--- src/rtl/rtx_timer_scan.sv ---
// Per-flow retransmission timer table with a round-robin expiry scanner that
// issues one timeout event at a time and reloads the flow from the responder's answer.
module rtx_timer_scan #(
   parameter int FLOW_CNT  = 16,
   parameter int FLOW_ID_W = 4,
   parameter int TIME_W    = 32,
   parameter int TIMER_W   = 16
) (
   input  logic                 clk,
   input  logic                 rst,
   input  logic [TIME_W-1:0]    now,
   input  logic                 arm_valid,
   input  logic [FLOW_ID_W-1:0] arm_fid,
   input  logic [TIMER_W-1:0]   arm_amnt,
   input  logic                 cancel_valid,
   input  logic [FLOW_ID_W-1:0] cancel_fid,
   output logic                 to_valid,
   output logic [FLOW_ID_W-1:0] to_fid,
   input  logic                 to_ready,
   input  logic                 rsp_valid,
   input  logic [FLOW_ID_W-1:0] rsp_fid,
   input  logic [TIMER_W-1:0]   rsp_amnt,
   output logic [15:0]          to_cnt
);

   typedef enum logic [1:0] {
      ST_SCAN     = 2'd0,
      ST_ISSUE    = 2'd1,
      ST_WAIT_RSP = 2'd2
   } state_t;

   state_t                 state_r;
   state_t                 state_s;
   logic [FLOW_ID_W-1:0]   ptr_r;
   logic [FLOW_ID_W-1:0]   ptr_s;
   logic                   to_valid_r;
   logic                   to_valid_s;
   logic [FLOW_ID_W-1:0]   to_fid_r;
   logic [FLOW_ID_W-1:0]   to_fid_s;
   logic [15:0]            to_cnt_r;
   logic [15:0]            to_cnt_s;

   logic [FLOW_CNT-1:0]    active_r;
   logic [FLOW_CNT-1:0]    override_r;
   logic [TIME_W-1:0]      deadline_r [FLOW_CNT];

   logic                   scan_hit_s;
   logic                   detect_s;
   logic                   handshake_s;
   logic                   rsp_take_s;
   logic                   in_flight_s;
   logic [TIME_W-1:0]      arm_deadline_s;
   logic [TIME_W-1:0]      rsp_deadline_s;

   function automatic logic [TIME_W-1:0] zext_amnt(input logic [TIMER_W-1:0] amnt);
      return {{(TIME_W-TIMER_W){1'b0}}, amnt};
   endfunction

   // Wrap-safe: deadline reached when now - deadline lies in the lower half of the time ring.
   function automatic logic is_expired(input logic act,
                                       input logic [TIME_W-1:0] dl,
                                       input logic [TIME_W-1:0] t);
      logic [TIME_W-1:0] diff;
      diff = t - dl;
      return act & ~diff[TIME_W-1];
   endfunction

   // Expiry test of the entry under the scan pointer and candidate deadlines
   always_comb begin
      scan_hit_s     = is_expired(active_r[ptr_r], deadline_r[ptr_r], now);
      arm_deadline_s = now + zext_amnt(arm_amnt);
      rsp_deadline_s = now + zext_amnt(rsp_amnt);
      in_flight_s    = (state_r == ST_ISSUE) || (state_r == ST_WAIT_RSP);
   end

   // Scanner FSM next-state and registered-output next values
   always_comb begin
      state_s     = state_r;
      ptr_s       = ptr_r;
      to_valid_s  = to_valid_r;
      to_fid_s    = to_fid_r;
      to_cnt_s    = to_cnt_r;
      detect_s    = 1'b0;
      handshake_s = 1'b0;
      rsp_take_s  = 1'b0;
      case (state_r)
         ST_SCAN: begin
            if (scan_hit_s) begin
               detect_s   = 1'b1;
               to_fid_s   = ptr_r;
               to_valid_s = 1'b1;
               state_s    = ST_ISSUE;
            end else begin
               ptr_s = ptr_r + FLOW_ID_W'(1);
            end
         end
         ST_ISSUE: begin
            if (to_ready) begin
               handshake_s = 1'b1;
               to_valid_s  = 1'b0;
               to_cnt_s    = to_cnt_r + 16'd1;
               state_s     = ST_WAIT_RSP;
            end else begin
               to_valid_s = 1'b1;
            end
         end
         ST_WAIT_RSP: begin
            if (rsp_valid && (rsp_fid == to_fid_r)) begin
               rsp_take_s = 1'b1;
               ptr_s      = to_fid_r + FLOW_ID_W'(1);
               state_s    = ST_SCAN;
            end else begin
               state_s = ST_WAIT_RSP;
            end
         end
         default: begin
            state_s    = ST_SCAN;
            to_valid_s = 1'b0;
         end
      endcase
   end

   // Scanner state, pointer and output registers
   always_ff @(posedge clk) begin
      if (rst) begin
         state_r    <= ST_SCAN;
         ptr_r      <= '0;
         to_valid_r <= 1'b0;
         to_fid_r   <= '0;
         to_cnt_r   <= 16'd0;
      end else begin
         state_r    <= state_s;
         ptr_r      <= ptr_s;
         to_valid_r <= to_valid_s;
         to_fid_r   <= to_fid_s;
         to_cnt_r   <= to_cnt_s;
      end
   end

   // Timer table: later statements win, so arm beats cancel and both beat FSM updates
   always_ff @(posedge clk) begin
      for (int i = 0; i < FLOW_CNT; i++) begin
         if (rst) begin
            active_r[i]   <= 1'b0;
            override_r[i] <= 1'b0;
            deadline_r[i] <= '0;
         end else begin
            if (handshake_s && (to_fid_r == FLOW_ID_W'(i))) begin
               active_r[i] <= 1'b0;
            end
            if (rsp_take_s && (to_fid_r == FLOW_ID_W'(i)) && !override_r[i]
                && (rsp_amnt != {TIMER_W{1'b0}})) begin
               active_r[i]   <= 1'b1;
               deadline_r[i] <= rsp_deadline_s;
            end
            if (cancel_valid && (cancel_fid == FLOW_ID_W'(i))) begin
               active_r[i] <= 1'b0;
            end
            if (arm_valid && (arm_fid == FLOW_ID_W'(i))) begin
               active_r[i]   <= 1'b1;
               deadline_r[i] <= arm_deadline_s;
            end
            // Override marks a datapath touch on the in-flight flow; it lives for one event only.
            if (detect_s && (ptr_r == FLOW_ID_W'(i))) begin
               override_r[i] <= 1'b0;
            end else if (rsp_take_s && (to_fid_r == FLOW_ID_W'(i))) begin
               override_r[i] <= 1'b0;
            end else if (in_flight_s && (to_fid_r == FLOW_ID_W'(i))
                         && ((arm_valid && (arm_fid == FLOW_ID_W'(i)))
                             || (cancel_valid && (cancel_fid == FLOW_ID_W'(i))))) begin
               override_r[i] <= 1'b1;
            end
         end
      end
   end

   assign to_valid = to_valid_r;
   assign to_fid   = to_fid_r;
   assign to_cnt   = to_cnt_r;

endmodule
--- config.mk ---
export PLATFORM = ihp-sg13g2
export DESIGN_NAME = rtx_timer_scan
export DESIGN_NICKNAME = d
export VERILOG_FILES = /design/src/rtl/rtx_timer_scan.sv
export SDC_FILE = /design/constraint.sdc
export NUM_CORES = 1
export LEC_CHECK = 0
export BUFFER_PORTS_ARGS = -buffer_cell sg13g2_buf_2
export CAP_MARGIN = 20
export CORE_ASPECT_RATIO = 0.6
export CORE_MARGIN = 20
export CORE_UTILIZATION = 60
export DETAILED_ROUTE_END_ITERATION = 16
export PLACE_DENSITY_LB_ADDON = 0.05
export RECOVER_POWER = 25
export SLEW_MARGIN = 25
export SYNTH_ARGS = -nofsm -noshare
export SYNTH_HDL_FRONTEND = slang
export SYNTH_SLANG_ARGS = --single-unit
--- constraint.sdc ---
create_clock -name clk -period 5.41 [get_ports clk]
set_input_delay 0 -clock clk [delete_from_list [all_inputs] [get_ports clk]]
set_output_delay 0 -clock clk [all_outputs]
set_load 0.02 [all_outputs]
### After elaboration in Yosys (flattened, before gate mapping)

Memories as Yosys holds them, arrays and structs flattened. A register that Yosys moved wholly into a read port is not among the register bits.
Index checks and enable logic that the tools add are counted.

| word-level totals | value |
|---|---|
| output and inout port bits | 21 |
| flip-flop bits (word level) | 59 |
| input bits | 82 |
| logic and storage cells | 583 |
| memory bits (writable) | 512 |
| memories | 1 |

Memory list:

| memory | words | width | rd ports | clocked after Yosys merged registers in | write ports | RTL line | RTL |
|---|---|---|---|---|---|---|---|
| deadline_r | 16 | 32 | 1 | 1 | 16 | 45 | `logic [TIME_W-1:0] deadline_r [FLOW_CNT];` |

| operators by class | value |
|---|---|
| eq/ne operators | 67 |
| add/sub/neg operators | 6 |
| magnitude comparators | 1 |
| reductions and logical operators | 222 |
| muxes and demuxes | 214 |
| bitwise logic cells | 35 |

Operators with widths:

| kind | count |
|---|---|
| 32-bit two-way mux | 32 |
| 1-bit two-way mux | 171 |
| 1-bit logical AND | 145 |
| 4-bit == test, second input constant | 32 |
| 32-bit by 16-bit adder with 32-bit output | 2 |
| 4-bit by 3-bit == test with 1-bit output, second input constant | 16 |
| 4-bit nonzero test | 16 |
| 3-bit OR reduction | 16 |
| 4-bit by 2-bit == test with 1-bit output, second input constant | 8 |
| 1-bit bitwise OR | 32 |
| 32-bit subtractor | 1 |
| 1-bit logical OR | 17 |
| 16-bit by 1-bit adder with 16-bit output, second input constant | 1 |
| 4-bit by 1-bit == test with 1-bit output, second input constant | 4 |
| 1-bit logical NOT | 16 |
| 4-bit logical NOT | 4 |
| 4-bit two-way mux | 4 |
| 16-bit nonzero test | 1 |
| 4-bit by 1-bit adder with 4-bit output, second input constant | 2 |
| 4-bit one-hot mux with 2 select lines | 1 |
| 2-bit AND reduction | 4 |
| 2-bit two-way mux | 3 |
| 2-bit != test, second input constant | 3 |
| 2-bit one-hot mux with 3 select lines | 1 |
| other kinds (12) | 13 |

### Depth between registers and ports, before layout

Gate-level depths: netlist of run 1.

| depth | value |
|---|---|
| depth after elaboration | 12 |
| depth in mapped cells | 19 |

### Worst setup path after synthesis of run 1

OpenSTA, ideal clock, no wires.

| timing path | value |
|---|---|
| path type | flip-flop to flip-flop |
| from | reg (tool-made name) |
| to | reg (tool-made name) |
| clock period less this slack | 2.205 ns |
| arrival time | 2.082 ns |
| stages on the path, launching flop included | 18 |
| setup slack | 3.205 ns |
| library setup time | 0.123 ns |
| path through | dfrbpq_1 > buf_4 > buf_16 > buf_16 > mux4_1 > mux2_1 > a221oi_1 > a21oi_1 > nor4_2 > nand4_1 > nor4_2 > nor2_1 > a221oi_1 > buf_2 > nand3_1 > buf_2 > nand2_1 > mux2_1 |

==> results of run 1 <==
-- timing repair --
| action | 4_1_cts | 5_1_grt |
|---|---|---|
| setup buffers | 0 | 0 |
| hold endpoints to repair | 23 | 0 |
| hold buffers | 13 | 0 |
-- state kept, by name (all words and copies together), names as in the netlist, named ones only --
name        count
deadline_r    512
active_r       16
override_r     16
to_fid          4
ptr_r           4
to_valid        1
state_r         2
to_cnt         16
-- power breakdown --
group	total, mW	switching (mW)	internal, mW
Combinational	1.13	0.745	0.382
Sequential	5.88	0.0366	5.85
Clock	4.04	1.43	2.60
-- synthesized netlist by cell type (all sizes together) --
cell type and number:
or3 62, and4 76, and2 81, or2 36, nand3b 23, a21oi 531, nand2 467, or4 30
xnor2 81, nor2 610, nand4 149, buf 784, nand3 374, o21ai 412, a22oi 21, mux4 124
nand2b 80, nor2b 29, dfrbpq 575, mux2 114, a221oi 86, xor2 36, and3 27, inv 146
nor3 275, tiehi 1, nor4 44, a21o 53
-- per-layer routing --
layer | share of wire, % | vias to the layer above | GRT usage [%]
Metal1 | - | 19900 | -
Metal2 | 39 | 20300 | 36.9
Metal3 | 51 | 2619 | 35.6
Metal4 | 7.7 | 270 | 0.956
Metal5 | 1.9 | - | 0.781
-- logic make-up after synthesis --
family | count (synthesis)
buffers and inverters | 930
DFF | 575
and+or+nand+nor | 2363
AOI/OAI and AO/OA | 1103
xor gates and xnor gates | 117
muxes | 238
other | 1
-- worst max-delay path: cells and delay by family, from the launching register on --
kind                   cells  cell delay (ps)
XOR/XNOR                   1              130
AO/OA/AOI/OAI              1               60
AND/OR/NAND/NOR            8             2440
buffers and inverters      6             1300
flip-flops                 1              260
-- worst min-delay path by stage --
| stage | from | endpoint | slack (ps) | depth (start not counted) |
|---|---|---|---|---|
| 2_1_floorplan | to_ready | state_r[0] | 150 | 2 |
| 4_1_cts | now[20] | deadline_r[0][20] | 5 | 4 |
| 3_5_place_dp | to_ready | state_r[0] | 260 | 3 |
| 5_1_grt | now[17] | deadline_r[3][17] | 20 | 4 |
| 3_3_place_gp | to_ready | state_r[0] | 260 | 3 |
| 6_report | now[17] | deadline_r[3][17] | 90 | 4 |
-- layout make-up --
type | instances | share of cell area, %
clock buffer | 97 | 5.22
inverter | 146 | 0.961
multi-input combinational | 3821 | 47.7
timing repair buffer | 862 | 7.75
clock inverter | 1 | 0.00646
tie | 575 | 4.95
sequential | 575 | 33.4
-- per-stage QoR --
| step | hold slack, ps | area, sq um | setup slack, ps | utilization [%] |
|---|---|---|---|---|
| final | 86.7 | 84200 | 1080 | 67.0 |
| after global routing | 20.4 | 84200 | 805 | 67.0 |
| after CTS | 5.13 | 84300 | 1290 | 67.1 |
| after detailed placement | 262 | 79700 | 1310 | 63.4 |
| after global placement | 262 | 79700 | 1370 | 63.4 |
| after floorplan | 151 | 81100 | 3210 | - |
==> flow_summary_export.csv, run 1 <==
group,metric,value,unit
global_routing,track_usage,18.6,%
setup_path,crit_path_start_kind,"register",
yosys,ys_top_cells_by_area,"dfrbpq_1 37%, a21oi_1 6.2%, mux4_1 6.1%, nor2_1 5.7%, buf_1 5.0%",
setup_path,cpPeakStageDelay,1190,ps
clock_tree,ctsLongestPathBuffers,3,
floorplan,die-area,159000,sq um
floorplan,rows,72,
global_routing,grt_max_degree,17,
yosys,yosys.area_share.simple,27.2,%
yosys,synth_compound_area_share,13.9,%
floorplan,ios,103,
global_routing,grt_pass1_wl,338,mm
yosys,ys_ff_latch,575,
sta,drv_fanout,1,
drt,num_vias,43100,
setup_path,crit_end,"deadline_r[4][0]",
sta,tightest_slew,1560,ps
power_and_ir_drop,ir_drop,5.56,mV
drt,wl_per_cell,39.2,um
placement,place.gp.congestion,0.586,
sta,period_share,80.1,%
global_routing,grt_pass1_vias,40700,
setup_path,regToRegEndpoint,"deadline_r[4][0]",
floorplan,chipWidth,502,um
cells_and_area,stdcell_count,6077,
sta,period_needed,4330,ps
yosys,synth_mux_area_share,8.83,%
placement,place_hpwl,186,mm
floorplan,start_util,61.2,%
cells_and_area,area_delta_synth_final,9.45,%
cells_and_area,multiInputGateArea,40100,sq um
sta,finalMaxSlewViolations,0,
clock_tree,clkSinkCount,575,
setup_path,cp-end-kind,"register",
yosys,synth_comb_area_leader,"simple AND/OR/NAND/NOR gates",
sta,finClkSkew,10.3,ps
sta,max_freq,0.231,GHz
yosys,ys_types,40,
drt,viasPerCell,7.10,
setup_path,path_common_cell,"buf_1",
yosys,syn_inst,5327,
run_status,violations,"fanout limit",
setup_path,regToRegSetupSlack,1080,ps
placement,io_buffers,102,
yosys,synth_top_area_share,36.6,%
drt,drt_iter0_drc,3769,
cells_and_area,antenna-diode-count,0,
global_routing,antenna_found_initial,0,
drt,wl,238,mm
yosys,synth_top_area_cell,"dfrbpq_1",
setup_path,cp_max_fo,8,
setup_path,slowest_stage,"nor3_1",
sta,setup_violations,0,
clock_tree,cts.clk_slew.worst_paths,30,ps
cells_and_area,final-seq-area,28200,sq um
cells_and_area,layout_common_cells,"765 x buf_1, 609 x nor2_1, 575 x dfrbpq_1, 575 x tiehi, 528 x a21oi_1",
drt,ant_nets,0,
yosys,yosysSeqAreaShare,36.6,%
power_and_ir_drop,leakagePower,2970,nW
sta,slew_headroom,37.6,%
yosys,synth.avg_cell_area,14.4,sq um
cells_and_area,fillerInstances,6392,
cells_and_area,final_common_cell,"buf_1",
cells_and_area,finalNetCount,6152,
drt,metal3_length,122,mm
yosys,synthXorXnorAreaFrac,2.21,%
sta,hold_violations,0,
drt,wl_metal2,93.0,mm
clock_tree,numCtsBuffers,89,
power_and_ir_drop,power_density,131,nW/um^2
power_and_ir_drop,p_total,11.0,mW
setup_path,critPathKind,"reg2reg",
floorplan,core,126000,sq um
drt,firstDrtPassIters,5,
floorplan,nWellTaps,0,
clock_tree,clock_latency,350,ps
placement,place_inst,5966,
global_routing,grt_overflow,0,
sta,rsz0062_at_grt,"false",
setup_path,reg2reg_from,"to_fid[2]",
yosys,yosys_warnings,1,
clock_tree,root_buffer,"buf_16",
clock_tree,cts_tree,"built",
setup_path,arrival,4550,ps
sta,setup_tns,0,ps
min_path,hold_class,"in2reg",
clock_tree,htree_levels,4,
drt,wl_metal4,18.2,mm
setup_path,required,5630,ps
clock_tree,cts-resized-gates,0,
cells_and_area,drive_gt1_share,3.37,%
run_status,outcome,"finished, violations left",
setup_path,path_cells,"xnor2_1 -> nand2_1 -> nor4_1 -> nor2b_1 -> nand2_1 -> buf_1 -> buf_1 -> buf_1 -> nor3_1 -> buf_1 -> buf_1 -> buf_1 -> nor2_1 -> nor3_1 -> a21oi_1 -> nor2_1",
drt,drt_drc_violations_left,0,
setup_path,cp-startpoint,"to_fid[2]",
flow_run,max_cap_violations,0,
floorplan,chipHeight,317,um
setup_path,worstRegToRegCells,16,
yosys,syn-cell-area,77000,sq um
No activity file was read; power rests on OpenSTA's default activity.
==> run 2, diff against run 1 <==
CORE_UTILIZATION = 58   (was 60)
clock period = 3.5 ns   (was 5.41 ns; I/O delays follow)
==> run 2 against run 1 <==
- the run still ends with fanout limit unresolved
- sequential cell count unchanged
- count of clock-buffer cells in the layout unchanged
- clock skew increased by 0.84 ps
- utilization decreased by 1.2 points
- sequential share of layout area decreased by 0.45 points
- sequential power increased by 55%
- worst setup slack got worse by 1000 ps
- critical path type unchanged
- largest power group unchanged
- highest routed layer unchanged
==> flow_summary_export.csv, run 2 (synthesis gave the netlist of run 1 again) <==
group,metric,value,unit
run_status,outcome,"finished, violations left",
run_status,violations,"fanout limit",
drt,firstDrtPassIters,5,
cells_and_area,antenna-diode-count,0,
power_and_ir_drop,p_total,17.1,mW
drt,ant_nets,0,
cells_and_area,final_common_cell,"buf_1",
setup_path,regToRegSetupSlack,80,ps
setup_path,crit_end,"override_r[5]",
power_and_ir_drop,power_density,201,nW/um^2
setup_path,cp-end-kind,"register",
clock_tree,numCtsBuffers,89,
cells_and_area,final_core_util,65.8,%
clock_tree,cts_tree,"built",
floorplan,chipHeight,322,um
cells_and_area,drive_gt1_share,4.77,%
global_routing,antenna_found_initial,0,
setup_path,path_cells,"buf_2 -> mux4_1 -> mux4_1 -> xnor2_1 -> nand4_1 -> nor4_2 -> nand4_1 -> nor4_2 -> buf_1 -> or2_1 -> a22oi_1 -> buf_2 -> and2_1 -> nor4_2 -> a21oi_1",
cells_and_area,layout_common_cells,"785 x buf_1, 609 x nor2_1, 575 x tiehi, 572 x dfrbpq_1, 529 x a21oi_1",
placement,place_hpwl,195,mm
placement,io_buffers,102,
flow_run,max_cap_violations,0,
sta,tightest_slew,1380,ps
global_routing,track_usage,19.0,%
floorplan,nWellTaps,0,
drt,wl,248,mm
sta,setup_violations,0,
sta,max_freq,0.292,GHz
cells_and_area,fillerInstances,6725,
setup_path,cpPeakStageDelay,310,ps
placement,place.gp.congestion,0.615,
sta,period_needed,3420,ps
clock_tree,cts.clk_slew.worst_paths,20,ps
cells_and_area,regMostFlops,"deadline_r",
drt,num_vias,43900,
sta,period_share,97.8,%
clock_tree,htree_levels,4,
cells_and_area,largest_register_ffs,512,
clock_tree,ctsLongestPathBuffers,3,
global_routing,grt_max_degree,17,
sta,setup_tns,0,ps
sta,finalMaxSlewViolations,0,
setup_path,slowest_stage,"dfrbpq_2",
floorplan,rows,73,
setup_path,crit_path_start_kind,"register",
min_path,holdPathStages,4,
sta,hold_ws,81.8,ps
sta,finClkSkew,11.2,ps
sta,rsz0062_at_grt,"false",
setup_path,regToRegEndpoint,"override_r[5]",
drt,drt_iter0_drc,3943,
cells_and_area,area_delta_synth_final,11.0,%
floorplan,ios,103,
power_and_ir_drop,leakagePower,3150,nW
setup_path,critPathKind,"reg2reg",
sta,drv_fanout,1,
floorplan,start_util,59.3,%
power_and_ir_drop,ir_drop,11.6,mV
setup_path,worstRegToRegCells,15,
cells_and_area,finalNetCount,6254,
drt,drt_drc_violations_left,0,
floorplan,chipWidth,510,um
setup_path,path_common_cell,"nor4_2",
sta,slew_headroom,45.1,%
global_routing,grt_overflow,0,
min_path,hold_class,"in2reg",
setup_path,required,3700,ps
floorplan,die-area,164000,sq um
setup_path,cp_max_fo,8,
drt,viasPerCell,7.10,
global_routing,grt_pass1_wl,350,mm
clock_tree,root_buffer,"buf_16",
setup_path,arrival,3620,ps
sta,hold_violations,0,
clock_tree,clock_latency,350,ps
global_routing,grt_pass1_vias,41600,
drt,wl_per_cell,40.1,um
clock_tree,clkSinkCount,575,
floorplan,core,130000,sq um
[run 2: per-stage QoR]
stage                     area [sq um]  worst slack (ps)  cells
after floorplan                  81100              1300   5901
after CTS                        85600              29.6   6179
final                            85400              76.1   6179
after global placement           81100              81.5   6070
after global routing             85400              7.07   6179
after detailed placement         81100              46.5   6071
[run 2: repair_timing]
action	4_1_cts	5_1_grt
hold buffers	10	0
endpoints found under the hold margin	26	0
endpoints found under the setup margin	0	44
resized for setup	0	7
setup buffers	0	0
[run 2: where the power goes]
part	total [mW]	internal, mW	switching (mW)
Clock	6.26	4.03	2.23
Sequential	9.10	9.04	0.0632
Combinational	1.77	0.610	1.16
[run 2: critical path: cells and delay by family, from the launching register on]
family,cells,cell delay [ps]
compound gates,2,250
xor+xnor,1,110
buf+inv,3,520
simple gates,7,1480
mux,2,590
flops,1,310
[run 2: worst min-delay path by stage]
stage / slack (ps) / start / endpoint
floorplan: 150 / to_ready / state_r[0]
global placement: 220 / rst / ptr_r[0]
detailed placement: 220 / rst / ptr_r[0]
CTS: 0.6 / now[26] / deadline_r[8][26]
global route: 30 / arm_amnt[0] / deadline_r[15][0]
finish: 80 / arm_amnt[0] / deadline_r[15][0]
[run 2: metal layers]
layer	global-route usage (%)	share of wire, %	wire, um	vias up
Metal1	-	-	-	20200
Metal2	37.3	38	93500	20500
Metal3	35.9	51	127000	2902
Metal4	1.47	8.6	21400	303
Metal5	1.33	2.6	6330	-
[run 2: final cells by class]
type	instances	area [sq um]	area share [%]
multi-input cells	3821	40200	47.0
flip-flops and latches	575	28200	33.0
repair buffers	964	7650	8.96
clock buffers	97	4400	5.15
tie cells	575	4170	4.89
inverters	146	809	0.948
clock inverters	1	5.44	0.00638
==> run 3, diff against run 2 <==
CORE_UTILIZATION = 60   (was 58)
clock period = 4.15 ns   (was 3.5 ns; I/O delays follow)
==> run 3 against run 2 <==
- the flow still finishes with violations (fanout limit)
- count of clock-buffer cells in the layout stayed put
- utilization rose by 1.5 points
- critical path depth rose by 2
- cell area down 0.83%
- sequential power decreased by 16%
- die area fell by 3.0%
- global-route usage is essentially flat
==> flow_summary_export.csv, run 3 (synthesis gave the netlist of run 1 again) <==
group,metric,value,unit
run_status,outcome,"finished, violations left",
run_status,violations,"fanout limit",
global_routing,track_usage,19.0,%
power_and_ir_drop,combPwrFrac,10.3,%
drt,num_vias,43800,
setup_path,cp_max_fo,8,
floorplan,nWellTaps,0,
floorplan,die-area,159000,sq um
clock_tree,numCtsBuffers,89,
drt,ant_nets,0,
cells_and_area,finalNetCount,6201,
drt,metal3_length,123,mm
sta,drv_fanout,1,
placement,place.gp.congestion,0.593,
cells_and_area,final_common_cell,"buf_1",
drt,wl_per_cell,39.7,um
sta,finalMaxSlewViolations,0,
clock_tree,clock_latency,350,ps
flow_run,max_cap_violations,0,
clock_tree,cts_tree,"built",
drt,firstDrtPassIters,5,
floorplan,rows,72,
floorplan,start_util,61.2,%
placement,place_hpwl,190,mm
clock_tree,cts.clk_slew.worst_paths,30,ps
global_routing,antenna_found_initial,0,
sta,tightest_slew,1300,ps
sta,setup_ws,561,ps
min_path,hp-start,"now[25]",
setup_path,slowest_stage,"o21ai_1",
cells_and_area,area_delta_synth_final,10.0,%
global_routing,grt_max_degree,17,
setup_path,regToRegSetupSlack,580,ps
clock_tree,post-cts-setup-buffers,0,
power_and_ir_drop,power.switching,2.89,mW
setup_path,required,4340,ps
placement,place_ws,532,ps
cells_and_area,fillerInstances,6388,
setup_path,path_cells,"buf_2 -> buf_1 -> nand2_1 -> o21ai_1 -> a21oi_1 -> nand3_1 -> nand3_1 -> o21ai_1 -> a22oi_1 -> o21ai_1 -> buf_1 -> buf_1 -> nand4_1 -> xnor2_1 -> buf_1 -> o21ai_1 -> o21ai_1",
floorplan,core,126000,sq um
sta,period_share,86.5,%
clock_tree,htree_levels,4,
setup_path,path_common_cell,"o21ai_1",
drt,wl,243,mm
sta,hold_violations,0,
sta,max_freq,0.279,GHz
global_routing,grt_pass1_vias,41000,
clock_tree,root_buffer,"buf_16",
floorplan,ios,103,
power_and_ir_drop,power_density,170,nW/um^2
setup_path,crit_end,"deadline_r[9][31]",
min_path,hold_class,"in2reg",
sta,hold_ws,58.8,ps
setup_path,cpPeakStageDelay,650,ps
cells_and_area,drive_gt1_share,4.02,%
drt,drt_iter0_drc,3627,
power_and_ir_drop,p_int,11.5,mW
power_and_ir_drop,ir_drop,4.49,mV
sta,slew_headroom,48.2,%
sta,finClkSkew,9.87,ps
global_routing,grt_overflow,0,
power_and_ir_drop,swShare,20.1,%
setup_path,cp-end-kind,"register",
setup_path,critPathKind,"in2reg",
cells_and_area,antenna-diode-count,0,
floorplan,chipWidth,502,um
cells_and_area,regMostFlops,"deadline_r",
setup_path,cp-startpoint,"now[1]",
drt,routed.top_layer,"Metal5",
sta,setup_tns,0,ps
drt,viasPerCell,7.15,
placement,io_buffers,102,
global_routing,grt_pass1_wl,344,mm
clock_tree,clkSinkCount,575,
drt,wl_metal2,93.2,mm
drt,drt_drc_violations_left,0,
floorplan,chipHeight,317,um
sta,period_needed,3590,ps
power_and_ir_drop,leakagePower,2950,nW
setup_path,crit_path_start_kind,"input port",
power_and_ir_drop,pwr-share-clk,36.5,%
cells_and_area,largest_register_ffs,512,
setup_path,worstRegToRegCells,16,
setup_path,arrival,3780,ps
drt,wl_metal4,20.9,mm
cells_and_area,layout_common_cells,"775 x buf_1, 609 x nor2_1, 575 x dfrbpq_1, 575 x tiehi, 529 x a21oi_1",
sta,rsz0062_at_grt,"false",
power_and_ir_drop,p_seq_share,53.3,%
clock_tree,ctsLongestPathBuffers,3,
sta,setup_violations,0,
[run 3: power by group through the flow]
| stage | registers, mW | clock network [mW] | logic [mW] |
|---|---|---|---|
| global route | 7.68 | 5.40 | 1.56 |
| global placement | 7.74 | 0 | 1.39 |
| finish | 7.68 | 5.25 | 1.48 |
| CTS | 7.67 | 5.19 | 1.42 |
| detailed placement | 7.74 | 0 | 1.40 |
| floorplan | 7.70 | 0 | 1.08 |
[run 3: layout make-up]
type,instances,area [sq um],share of cell area (%)
sequential,575,28200,33.3
multi-input combinational,3821,40100,47.4
tie,575,4170,4.93
clock buffer,97,4400,5.20
inverter,146,809,0.956
clock inverter,1,5.44,0.00643
timing repair buffer,911,6970,8.23
[run 3: timing repair]
action                                  4_1_cts  5_1_grt
endpoints found under the hold margin        16        0
hold buffers                                 11        0
gates resized for setup                       0        0
endpoints found under the setup margin        0        0
[run 3: worst min-delay path by stage]
stage	end	slack [ps]	cells past startpoint
2_1_floorplan	state_r[0]	150	2
3_5_place_dp	to_cnt[11]	270	1
4_1_cts	deadline_r[1][25]	1	4
5_1_grt	deadline_r[0][20]	20	4
6_report	deadline_r[1][25]	60	4
3_3_place_gp	to_cnt[11]	260	1
[run 3: metal layers]
layer	track usage (%)	vias to the layer above
Metal5	1.23	-
Metal4	1.51	290
Metal3	35.6	2893
Metal2	37.7	20600
Metal1	-	20000
[run 3: critical path, delay by kind of cell]
kind	cells	cell delay (ps)
compound gates	7	1770
xor+xnor	1	380
buf+inv	5	1100
simple gates	4	500
[run 3: stage by stage]
step	cell area, sq um	power, mW	utilization (%)	std cells
after floorplan	81100	8.79	-	5901
final	84700	14.4	67.4	6126
after detailed placement	80200	9.14	63.8	6017
after global placement	80200	9.12	63.8	6017
after global routing	84700	14.6	67.4	6126
after CTS	84800	14.3	67.5	6126
